$ cat src/rtl/accel_pkg.sv
// Shared defaults and serialiser state encoding for the accelerator stream front end.
package accel_pkg;

    localparam int INSTR_W_DEF = 64;
    localparam int DATA_W_DEF  = 32;

    typedef enum logic [0:0] {
        IDLE = 1'b0,
        SEND = 1'b1
    } ser_state_t;

    // Lane counter width; a single-lane row still needs one bit.
    function automatic int lane_w(input int n);
        return (n > 1) ? $clog2(n) : 1;
    endfunction

endpackage

$ cat src/rtl/accel_stream_frontend_sync_fifo.sv
// Synchronous FIFO with registered occupancy count and a synchronous flush.
// Read data is the head entry, forced to zero while empty.
module sync_fifo #(
    parameter int WIDTH = 64,
    parameter int DEPTH = 8
) (
    input  logic                       clk,
    input  logic                       rst,
    input  logic                       flush,
    input  logic                       push,
    input  logic [WIDTH-1:0]           push_data,
    input  logic                       pop,
    output logic [WIDTH-1:0]           pop_data,
    output logic                       full,
    output logic                       empty,
    output logic [$clog2(DEPTH+1)-1:0] count
);

    localparam int PTR_W = $clog2(DEPTH);
    localparam int CNT_W = $clog2(DEPTH + 1);

    logic [WIDTH-1:0] mem [DEPTH];
    logic [PTR_W-1:0] wr_ptr;
    logic [PTR_W-1:0] rd_ptr;
    logic             do_push;
    logic             do_pop;

    assign full     = (count == CNT_W'(DEPTH));
    assign empty    = (count == '0);
    assign do_push  = push && !full;
    assign do_pop   = pop && !empty;
    assign pop_data = empty ? '0 : mem[rd_ptr];

    // Pointer and count state; flush takes priority over any same-cycle push/pop.
    always_ff @(posedge clk or negedge rst) begin
        if (!rst) begin
            wr_ptr <= '0;
            rd_ptr <= '0;
            count  <= '0;
        end else if (flush) begin
            wr_ptr <= '0;
            rd_ptr <= '0;
            count  <= '0;
        end else begin
            // NOTE: non-blocking assignments keep every register sampling pre-edge values.
            if (do_push) wr_ptr <= wr_ptr + 1'b1;
            if (do_pop)  rd_ptr <= rd_ptr + 1'b1;
            case ({do_push, do_pop})
                2'b10:   count <= count + 1'b1;
                2'b01:   count <= count - 1'b1;
                default: count <= count;
            endcase
        end
    end

    // Storage write port.
    // NOTE: the array has no reset; the count alone decides which entries are valid.
    always_ff @(posedge clk) begin
        if (do_push) mem[wr_ptr] <= push_data;
    end

endmodule

$ cat src/rtl/accel_stream_frontend.sv
// Host stream front end: instruction ingress FIFO, result-row FIFO and a
// row-to-word serialiser driving a 32-bit valid/ready egress stream.
module accel_stream_frontend
    import accel_pkg::*;
#(
    parameter int ARR_SIZE    = 4,
    parameter int INSTR_W     = INSTR_W_DEF,
    parameter int DATA_W      = DATA_W_DEF,
    parameter int IFIFO_DEPTH = 8,
    parameter int OFIFO_DEPTH = 4
) (
    input  logic                             clk,
    input  logic                             rst,
    input  logic                             flush,
    input  logic                             in_valid,
    output logic                             in_ready,
    input  logic [INSTR_W-1:0]               in_instr,
    output logic                             instr_valid,
    input  logic                             instr_ready,
    output logic [INSTR_W-1:0]               instr_out,
    input  logic                             res_valid,
    output logic                             res_ready,
    input  logic [ARR_SIZE*DATA_W-1:0]       res_row,
    output logic                             out_valid,
    input  logic                             out_ready,
    output logic [DATA_W-1:0]                out_data,
    output logic                             out_last,
    output logic                             buffer_full,
    output logic                             almost_full,
    output logic [$clog2(OFIFO_DEPTH+1)-1:0] rows_pending
);

    localparam int ICNT_W = $clog2(IFIFO_DEPTH + 1);
    localparam int LANE_W = lane_w(ARR_SIZE);
    localparam int ROW_W  = ARR_SIZE * DATA_W;

    logic              ready_en;
    logic              ififo_full;
    logic              ififo_empty;
    logic [ICNT_W-1:0] icount;
    logic              rfifo_full;
    logic              rfifo_empty;
    logic [ROW_W-1:0]  rfifo_data;
    logic              row_pop;

    ser_state_t        state_q;
    ser_state_t        state_d;
    logic [ROW_W-1:0]  row_q;
    logic [LANE_W-1:0] lane_q;
    logic              is_last;
    logic [DATA_W-1:0] lanes [ARR_SIZE];

    // Holds both ready outputs low while reset is asserted.
    always_ff @(posedge clk or negedge rst) begin
        if (!rst) ready_en <= 1'b0;
        else      ready_en <= 1'b1;
    end

    assign in_ready     = ready_en && !ififo_full;
    assign res_ready    = ready_en && !rfifo_full;
    assign instr_valid  = !ififo_empty;
    assign buffer_full  = ififo_full;
    assign almost_full  = (icount >= ICNT_W'(IFIFO_DEPTH - 1));

    sync_fifo #(.WIDTH(INSTR_W), .DEPTH(IFIFO_DEPTH)) u_instr_fifo (
        .clk       (clk),
        .rst       (rst),
        .flush     (flush),
        .push      (in_valid && in_ready),
        .push_data (in_instr),
        .pop       (instr_valid && instr_ready),
        .pop_data  (instr_out),
        .full      (ififo_full),
        .empty     (ififo_empty),
        .count     (icount)
    );

    sync_fifo #(.WIDTH(ROW_W), .DEPTH(OFIFO_DEPTH)) u_row_fifo (
        .clk       (clk),
        .rst       (rst),
        .flush     (flush),
        .push      (res_valid && res_ready),
        .push_data (res_row),
        .pop       (row_pop),
        .pop_data  (rfifo_data),
        .full      (rfifo_full),
        .empty     (rfifo_empty),
        .count     (rows_pending)
    );

    for (genvar i = 0; i < ARR_SIZE; i++) begin : g_lane
        assign lanes[i] = row_q[i*DATA_W +: DATA_W];
    end

    assign is_last = (lane_q == LANE_W'(ARR_SIZE - 1));

    // Serialiser state register.
    always_ff @(posedge clk or negedge rst) begin
        if (!rst)       state_q <= IDLE;
        else if (flush) state_q <= IDLE;
        else            state_q <= state_d;
    end

    // Next state: leave SEND only when the last lane goes out with nothing queued.
    always_comb begin
        // NOTE: default first so every path assigns state_d and no latch is inferred.
        state_d = state_q;
        case (state_q)
            IDLE: if (!rfifo_empty) state_d = SEND;
            SEND: if (out_ready && is_last && rfifo_empty) state_d = IDLE;
            default: state_d = IDLE;
        endcase
    end

    // Outputs and row FIFO pop; a finished row reloads back-to-back when another is queued.
    always_comb begin
        out_valid = 1'b0;
        out_data  = '0;
        out_last  = 1'b0;
        row_pop   = 1'b0;
        case (state_q)
            IDLE: row_pop = !rfifo_empty;
            SEND: begin
                out_valid = 1'b1;
                out_data  = lanes[lane_q];
                out_last  = is_last;
                row_pop   = out_ready && is_last && !rfifo_empty;
            end
            default: ;
        endcase
    end

    // Row register and lane counter; flush discards a partially sent row.
    always_ff @(posedge clk or negedge rst) begin
        if (!rst) begin
            row_q  <= '0;
            lane_q <= '0;
        end else if (flush) begin
            row_q  <= '0;
            lane_q <= '0;
        end else if (row_pop) begin
            row_q  <= rfifo_data;
            lane_q <= '0;
        end else if (state_q == SEND && out_ready && !is_last) begin
            lane_q <= lane_q + 1'b1;
        end
    end

endmodule

$ cat config.mk
export PLATFORM = ihp-sg13g2
export DESIGN_NAME = accel_stream_frontend
export DESIGN_NICKNAME = d
export VERILOG_FILES = /design/src/rtl/accel_pkg.sv /design/src/rtl/accel_stream_frontend_sync_fifo.sv /design/src/rtl/accel_stream_frontend.sv
export SDC_FILE = /design/constraint.sdc
export NUM_CORES = 1
export LEC_CHECK = 0
export ABC_AREA = 1
export BUFFER_PORTS_ARGS = -buffer_cell sg13g2_buf_1
export CELL_PAD_IN_SITES_DETAIL_PLACEMENT = 0
export CELL_PAD_IN_SITES_GLOBAL_PLACEMENT = 2
export CORE_UTILIZATION = 38
export CTS_CLUSTER_DIAMETER = 50
export CTS_CLUSTER_SIZE = 7
export DETAILED_ROUTE_END_ITERATION = 7
export GPL_TIMING_DRIVEN = 0
export HOLD_SLACK_MARGIN = 0.03
export MAX_ROUTING_LAYER = Metal4
export PLACE_DENSITY = 0.8
export RECOVER_POWER = 50
export SYNTH_ARGS = -nofsm -noshare
export SYNTH_HDL_FRONTEND = slang
export SYNTH_SLANG_ARGS = --single-unit
$ cat constraint.sdc
create_clock -name clk -period 1.2 [get_ports clk]
set_input_delay 0.06 -clock clk [delete_from_list [all_inputs] [get_ports clk]]
set_output_delay 0.06 -clock clk [all_outputs]
set_load 0.02 [all_outputs]
# Word level (Yosys, flattened, before mapping)
# Memory sizes are Yosys's and may differ from the RTL's.
# Cells that the tools add are included.
[word_totals] mem_count=2 word_cells=95 ram_bits=1024 reg_bits=149 input_bits=199
[op_classes] n_addsub=9 n_reduce_logical=29 n_bitwise=2 eq_ne=7 mux=34 magnitude_cmp=2
[mem_list] memory="u_instr_fifo.mem" depth=8 word_bits=64 read_ports=1 rd_ports_with_merged_regs=0 wr=1 line="accel_stream_frontend_sync_fifo.sv:22" source="logic [WIDTH-1:0] mem [DEPTH];"
[mem_list] memory="u_row_fifo.mem" depth=4 word_bits=128 read_ports=1 rd_ports_with_merged_regs=0 wr=1 line="accel_stream_frontend_sync_fifo.sv:22"
[op_table] op="$mux W128" count=3
[op_table] op="$mux W32" count=3
[op_table] op="$bmux W32 S2" count=1
[op_table] op="$mux W64" count=1
[op_table] op="$mux W3" count=5
[op_table] op="$logic_and A1 B1 Y1" count=14
[op_table] op="$mux W2" count=7
[op_table] op="$reduce_bool A2 Y1" count=5
[op_table] op="$add A3 B1 Y3 const B" count=3
[op_table] op="$mux W1" count=9
[op_table] op="$reduce_bool A3 Y1" count=3
[op_table] op="$pmux W4 S2" count=1
[op_table] op="$add A2 B1 Y2 const B" count=3
[op_table] op="$eq A2 B2 Y1 const B" count=3
[op_table] op="$pmux W3 S2" count=1
[op_table] op="$logic_not A1 Y1" count=5
[op_table] op="$add A4 B1 Y4 const B" count=1
[op_table] op="$eq A2 B1 Y1 const B" count=2
[op_table] op="$eq A4 B4 Y1 const B" count=1
[op_table] op="$ge A4 B3 Y1 const B" count=1
[op_table] op="$logic_not A4 Y1" count=1
[op_table] op="$mux W4" count=1
[op_table] op="$pmux W1 S2" count=2
[op_table] op="$sub A4 B1 Y4 const B" count=1
[op_table] op="other kinds (6)" count=6

# Longest topological paths before layout
[logic_depth] depth_word=8 depth_mapped=15

# Modules after synthesis
# A second synthesis with hierarchy kept.
[unflattened] hier_cells=6456 hier_area_um2=105923.2
[by_module_without_submodules] module="sync_fifo at u_row_fifo" area_each_um2=47080.1 instances=1 cells_per_inst=2841
[by_module_without_submodules] module="sync_fifo at u_instr_fifo" area_each_um2=46061.3 instances=1 cells_per_inst=2782
[by_module_without_submodules] module="accel_stream_frontend" area_each_um2=12781.9 instances=1 cells_per_inst=833

# Worst setup path before layout
# Ideal clock, no wire load.
[synth_timing] kind="reg2reg" start="reg u_instr_fifo.count[0]" end="mem u_instr_fifo.mem[10][10], in the netlist u_instr_fifo.mem[5][10]" path_slack_ns=0.035 t_arrival_ns=1.037 synth_period_minus_slack_ns=1.165 path_stages_with_launch=14 path_buffers=5 setup_ns=0.127 required_ns=1.073 path_cell_list="dfrbpq_1 buf_8 nor2_2 nand2_2 nand3_1 buf_8 inv_4 nand2_2 inv_4 nand2_2 buf_8 buf_16 buf_16 o21ai_1"
[synth_via] elab_chain_cells=7
[synth_rtl] element="start, declared" line="accel_stream_frontend_sync_fifo.sv:16" source="output logic [$clog2(DEPTH+1)-1:0] count"
[synth_rtl] element="start signal, assigned" line="accel_stream_frontend_sync_fifo.sv:49" source="2'b10: count <= count + 1'b1;"
[synth_rtl] element="start signal, assigned" line="accel_stream_frontend_sync_fifo.sv:50" source="2'b01: count <= count - 1'b1;"
[synth_rtl] element="start signal, assigned" line="accel_stream_frontend_sync_fifo.sv:51" source="default: count <= count;"
[synth_rtl] element="$eq A4 B4 Y1 *" line="accel_stream_frontend_sync_fifo.sv:28" source="assign full = (count == CNT_W'(DEPTH));"
[synth_rtl] element="$logic_not A1 Y1 *" line="accel_stream_frontend_sync_fifo.sv:30, accel_stream_frontend.sv:59"
[synth_rtl] element="$logic_and A1 B1 Y1" line="accel_stream_frontend.sv:59" source="assign in_ready = ready_en && !ififo_full;"
[synth_rtl] element="$logic_and A1 B1 Y1" line="accel_stream_frontend.sv:69" source=".push (in_valid && in_ready),"
[synth_rtl] element="$logic_and A1 B1 Y1 *" line="accel_stream_frontend_sync_fifo.sv:30" source="assign do_push = push && !full;"
[synth_rtl] element="$mux W1 *" line="accel_stream_frontend_sync_fifo.sv:59" source="if (do_push) mem[wr_ptr] <= push_data;"
[synth_rtl] element="$mux W1 (implied by the code) *" line="accel_stream_frontend_sync_fifo.sv:59"
[synth_rtl] element="end, declared" line="accel_stream_frontend_sync_fifo.sv:22"
# Every way passes the cells marked *; elsewhere a longest branch is shown, timed or not.

# Final worst setup path
[layout_timing] start="reg u_instr_fifo.rd_ptr[2]" end="out instr_out[32]"
[layout_via] elab_chain_cells=2
[layout_rtl] element="start, declared" line="accel_stream_frontend_sync_fifo.sv:24" source="logic [PTR_W-1:0] rd_ptr;"
[layout_rtl] element="start signal, assigned" line="accel_stream_frontend_sync_fifo.sv:47" source="if (do_pop) rd_ptr <= rd_ptr + 1'b1;"
[layout_rtl] element="$mem_v2 Z8 W64"
[layout_rtl] element="$mux W64" line="accel_stream_frontend_sync_fifo.sv:32" source="assign pop_data = empty ? '0 : mem[rd_ptr];"
[layout_rtl] element="end, declared" line="accel_stream_frontend.sv:20" source="output logic [INSTR_W-1:0] instr_out,"
# No other way between the ends.

==> key figures <==
Place
  – Post-detail-place hpwl: 217 mm
  – PortBufs: 303
  – Placer Congestion: 0.639
  – Placement-stage cell area: 0.114 mm2

Clock tree
  – Later-pin clock latency in the skew report: 0.46 ns
  – Root Driver: buf_16
  – TritonCTS clock tree: done
  – CTS Buffer Depth: 4
  – CTS buffer count: 273
  – Post-CTS Hold Buffers: 197
  – H-tree levels: 5
  – Clock-pin slew on the worst setup and hold paths: 0.02 ns
  – CTS Sinks: 1173

Final layout
  – Filler instances: 14100
  – Area of the multi-input gates: 0.0351 mm2
  – Nets: 8600
  – ANT cells: 0
  – Register area: 0.0575 mm2
  – Final Cell Area: 0.147 mm2
  – Synthesis-to-layout area growth: 45.2%
  – Share of cells above drive strength 1: 0.181

Yosys
  – Predominant post-synthesis flop cell: dfrbpq_1
  – Synth cell count leaders: o21ai_1 (1303), nand2_1 (1279), dfrbpq_1 (1173), a21oi_1 (550), inv_1 (385)
  – Post-synthesis sequential area ratio: 0.566
  – Yosys top cell by area: dfrbpq_1
  – Most common cell in the synthesized netlist: o21ai_1
  – Cells after Synth: 5958
  – Mapped Area: 0.102 mm2
  – Synth area leaders: dfrbpq_1 (57%), o21ai_1 (12%), nand2_1 (9.1%)
  – Netlist cell types: 29
  – Yosys reg bits: 1173
  – Synth warn: 1
  – Post-synth top area share: 0.566
  – Synth Area per Inst: 17.0 um2

GRT
  – First-pass GRT wire length: 406 mm
  – Grt ovf: 0
  – Metal3 usage: 0.222
  – Metal4 Usage GRT: 0.00178
  – Metal2 Usage GRT: 0.248
  – Largest net degree at the start of global routing: 17
  – Vias in the first global route: 51100
  – Grt peak-use layer: Metal2
  – Initial antenna violation count: 2
  – Gr usage total: 0.162

Critical path
  – Worst-path maximum fanout: 8
  – Critical path endpoint category: primary output
  – R2R Path End: u_instr_fifo.mem[0][12]
  – Reg2reg start: u_instr_fifo.count[2]
  – CP max stage cell: dfrbpq_2
  – Worst Reg-to-Reg Cells: 13
  – Critical path data arrival time: 1.65 ns
  – Most used cell, CP: buf_16
  – Crit path launch type: flop
  – R2R setup slack: -0.40 ns
  – Required @ worst endpoint: 1.14 ns
  – Critical Path Max Stage Delay: 0.24 ns
  – Worst path cell trace: inv_8 > buf_16 > buf_16 > buf_16 > buf_16 > o21ai_1 > o21ai_1 > o21ai_1 > a21oi_2 > buf_8
  – CP endpoint: instr_out[32]
  – WS Path Type: flop to primary output
  – Worst setup path start: u_instr_fifo.rd_ptr[2]

STA
  – Slew @ Worst Pin: 0.416 ns
  – # setup viols final: 1258
  – PnR worst setup slack: -0.512 ns
  – Layout Skew: 0.0192 ns
  – Max Slew Vio Count: 0
  – WHS: 0.000817 ns
  – Slew headroom: 0.834
  – RSZ-0062 raised after global routing: yes
  – Hold Vio Cnt, Final: 0
  – Max-fanout violation count: 1
  – Max frequency: 0.584 GHz
  – Fin Setup TNS: -347.74 ns
  – Fin crit period: 1.71 ns
  – Final period utilization: 1.43

Route
  – WL Metal2: 135 mm
  – DR WL Metal4: 7.01 mm
  – Vias per cell: 5.63
  – Antenna viol nets, final: 0
  – Metal3 routed WL: 145 mm
  – DRC: 0
  – Initial DRC Count: 2409
  – Final WL: 287 mm
  – Wirelength per Cell: 33.6 um
  – Drt first pass iters: 5
  – Via count: 48100

Run status
  – Violated checks: fanout limit, setup timing
  – Status: finished with violations

Power and ir drop
  – Maximum vdd drop: 0.0658 V
  – Lkg Pwr: 8730 nW
  – Cell Pwr Density: 1080 mW/mm2

Worst hold path
  – Worst hold stages: 6
  – Min-delay worst type: input port to flop

Die
  – Die X: 552 um
  – I/O Pins: 305
  – Core area: 0.266 mm2
  – Row count: 136
  – Die Y-Extent: 552 um
  – Total die area: 0.305 mm2
  – Starting Density: 0.383
  – N_taps: 0

Flow run
  – Max-Cap Viols: 0
-- routing by layer --
layer / share of wire / vias up
Metal1: - / 25000
Metal2: 0.47 / 22400
Metal3: 0.51 / 811
Metal4: 0.024 / 0
Metal5: 0 / -
-- cells in the final DEF (no fill, tap or decap), types with 3 or more instances in the layout --
| cell | instances |
|---|---|
| a21o_1 | 84 |
| dfrbpq_1 | 1162 |
| a21oi_2 | 136 |
| a221oi_1 | 32 |
| tiehi | 1025 |
| inv_2 | 46 |
| nand2b_1 | 69 |
| nand2_2 | 39 |
| a22oi_1 | 192 |
| nor2_1 | 130 |
| nand2_1 | 1258 |
| dlygate4sd3_1 | 197 |
| buf_2 | 115 |
| buf_16 | 534 |
| buf_8 | 400 |
| buf_1 | 538 |
| nor3_1 | 9 |
| a21oi_1 | 416 |
| inv_4 | 29 |
| nor2_2 | 56 |
| mux2_1 | 65 |
| inv_1 | 419 |
| o21ai_1 | 1303 |
| buf_4 | 177 |
| nand3_1 | 12 |
| inv_8 | 3 |
| dfrbpq_2 | 11 |
| nor2b_1 | 86 |
-- state kept, by name, summed over array words and instances (netlist names) --
signal and flops:
lane_q 2, ready_en 1, row_q 128, state_q 1, u_instr_fifo.count 4, u_instr_fifo.mem 512
u_instr_fifo.rd_ptr 3, u_instr_fifo.wr_ptr 3, u_row_fifo.count 3, u_row_fifo.mem 512, u_row_fifo.rd_ptr 2, u_row_fifo.wr_ptr 2
-- worst max-delay path, delay by kind of cell, from the launching register on --
family / cells / cell delay [ns]
compound gates: 4 / 0.49
buf+inv: 6 / 0.48
flops: 1 / 0.24
-- how the worst min path moves through the flow --
stage,to,start,slack (ns)
detailed placement,u_instr_fifo.mem[5][0],u_instr_fifo.mem[5][0],0.28
floorplan,lane_q[0],rst,0.16
global route,u_instr_fifo.wr_ptr[0],in_valid,-0.10
CTS,u_instr_fifo.wr_ptr[0],in_valid,-0.11
global placement,u_instr_fifo.mem[5][27],u_instr_fifo.mem[5][27],0.27
finish,u_instr_fifo.wr_ptr[0],in_valid,0.0008
-- logic make-up after synthesis --
kind of cell,synth area share
flops,0.566
xor+xnor,0.000143
mux,0.0116
buf+inv,0.0978
compound gates,0.201
simple gates,0.123
other cells,0.0000715
-- final cells by class --
| class | count | area share |
|---|---|---|
| buffer | 482 | 0.0778 |
| clock buffer | 317 | 0.0922 |
| clock inverter | 105 | 0.00519 |
| inverter | 392 | 0.0151 |
| multi-input combinational | 3892 | 0.238 |
| sequential | 1173 | 0.390 |
| tie | 1025 | 0.0505 |
| timing repair buffer | 1162 | 0.131 |
-- stage by stage --
stage          total power, mW  worst slack, ns  cells  utilization
6_report                   160           -0.512   8548        0.555
5_1_grt                    165           -0.709   8548        0.555
4_1_cts                    156           -0.633   8396        0.523
3_5_place_dp              97.2           -0.882   7738        0.431
3_3_place_gp              95.7            -2.95   7285        0.419
2_1_floorplan             85.3           0.0353   6982            -
-- what timing repair did --
action	CTS	global route
resized for setup	929	798
pin swaps	149	202
setup endpoints to repair	1266	1269
endpoints found under the hold margin	1039	2
setup buffers	44	167
-- where the power goes --
part	internal [mW]	total [mW]	switching, mW
Clock	36.6	52.2	15.6
Combinational	17.3	37.3	20.0
Sequential	66.6	70.2	3.52
Total	121	160	39.0
No activity file was read; power rests on OpenSTA's default activity.
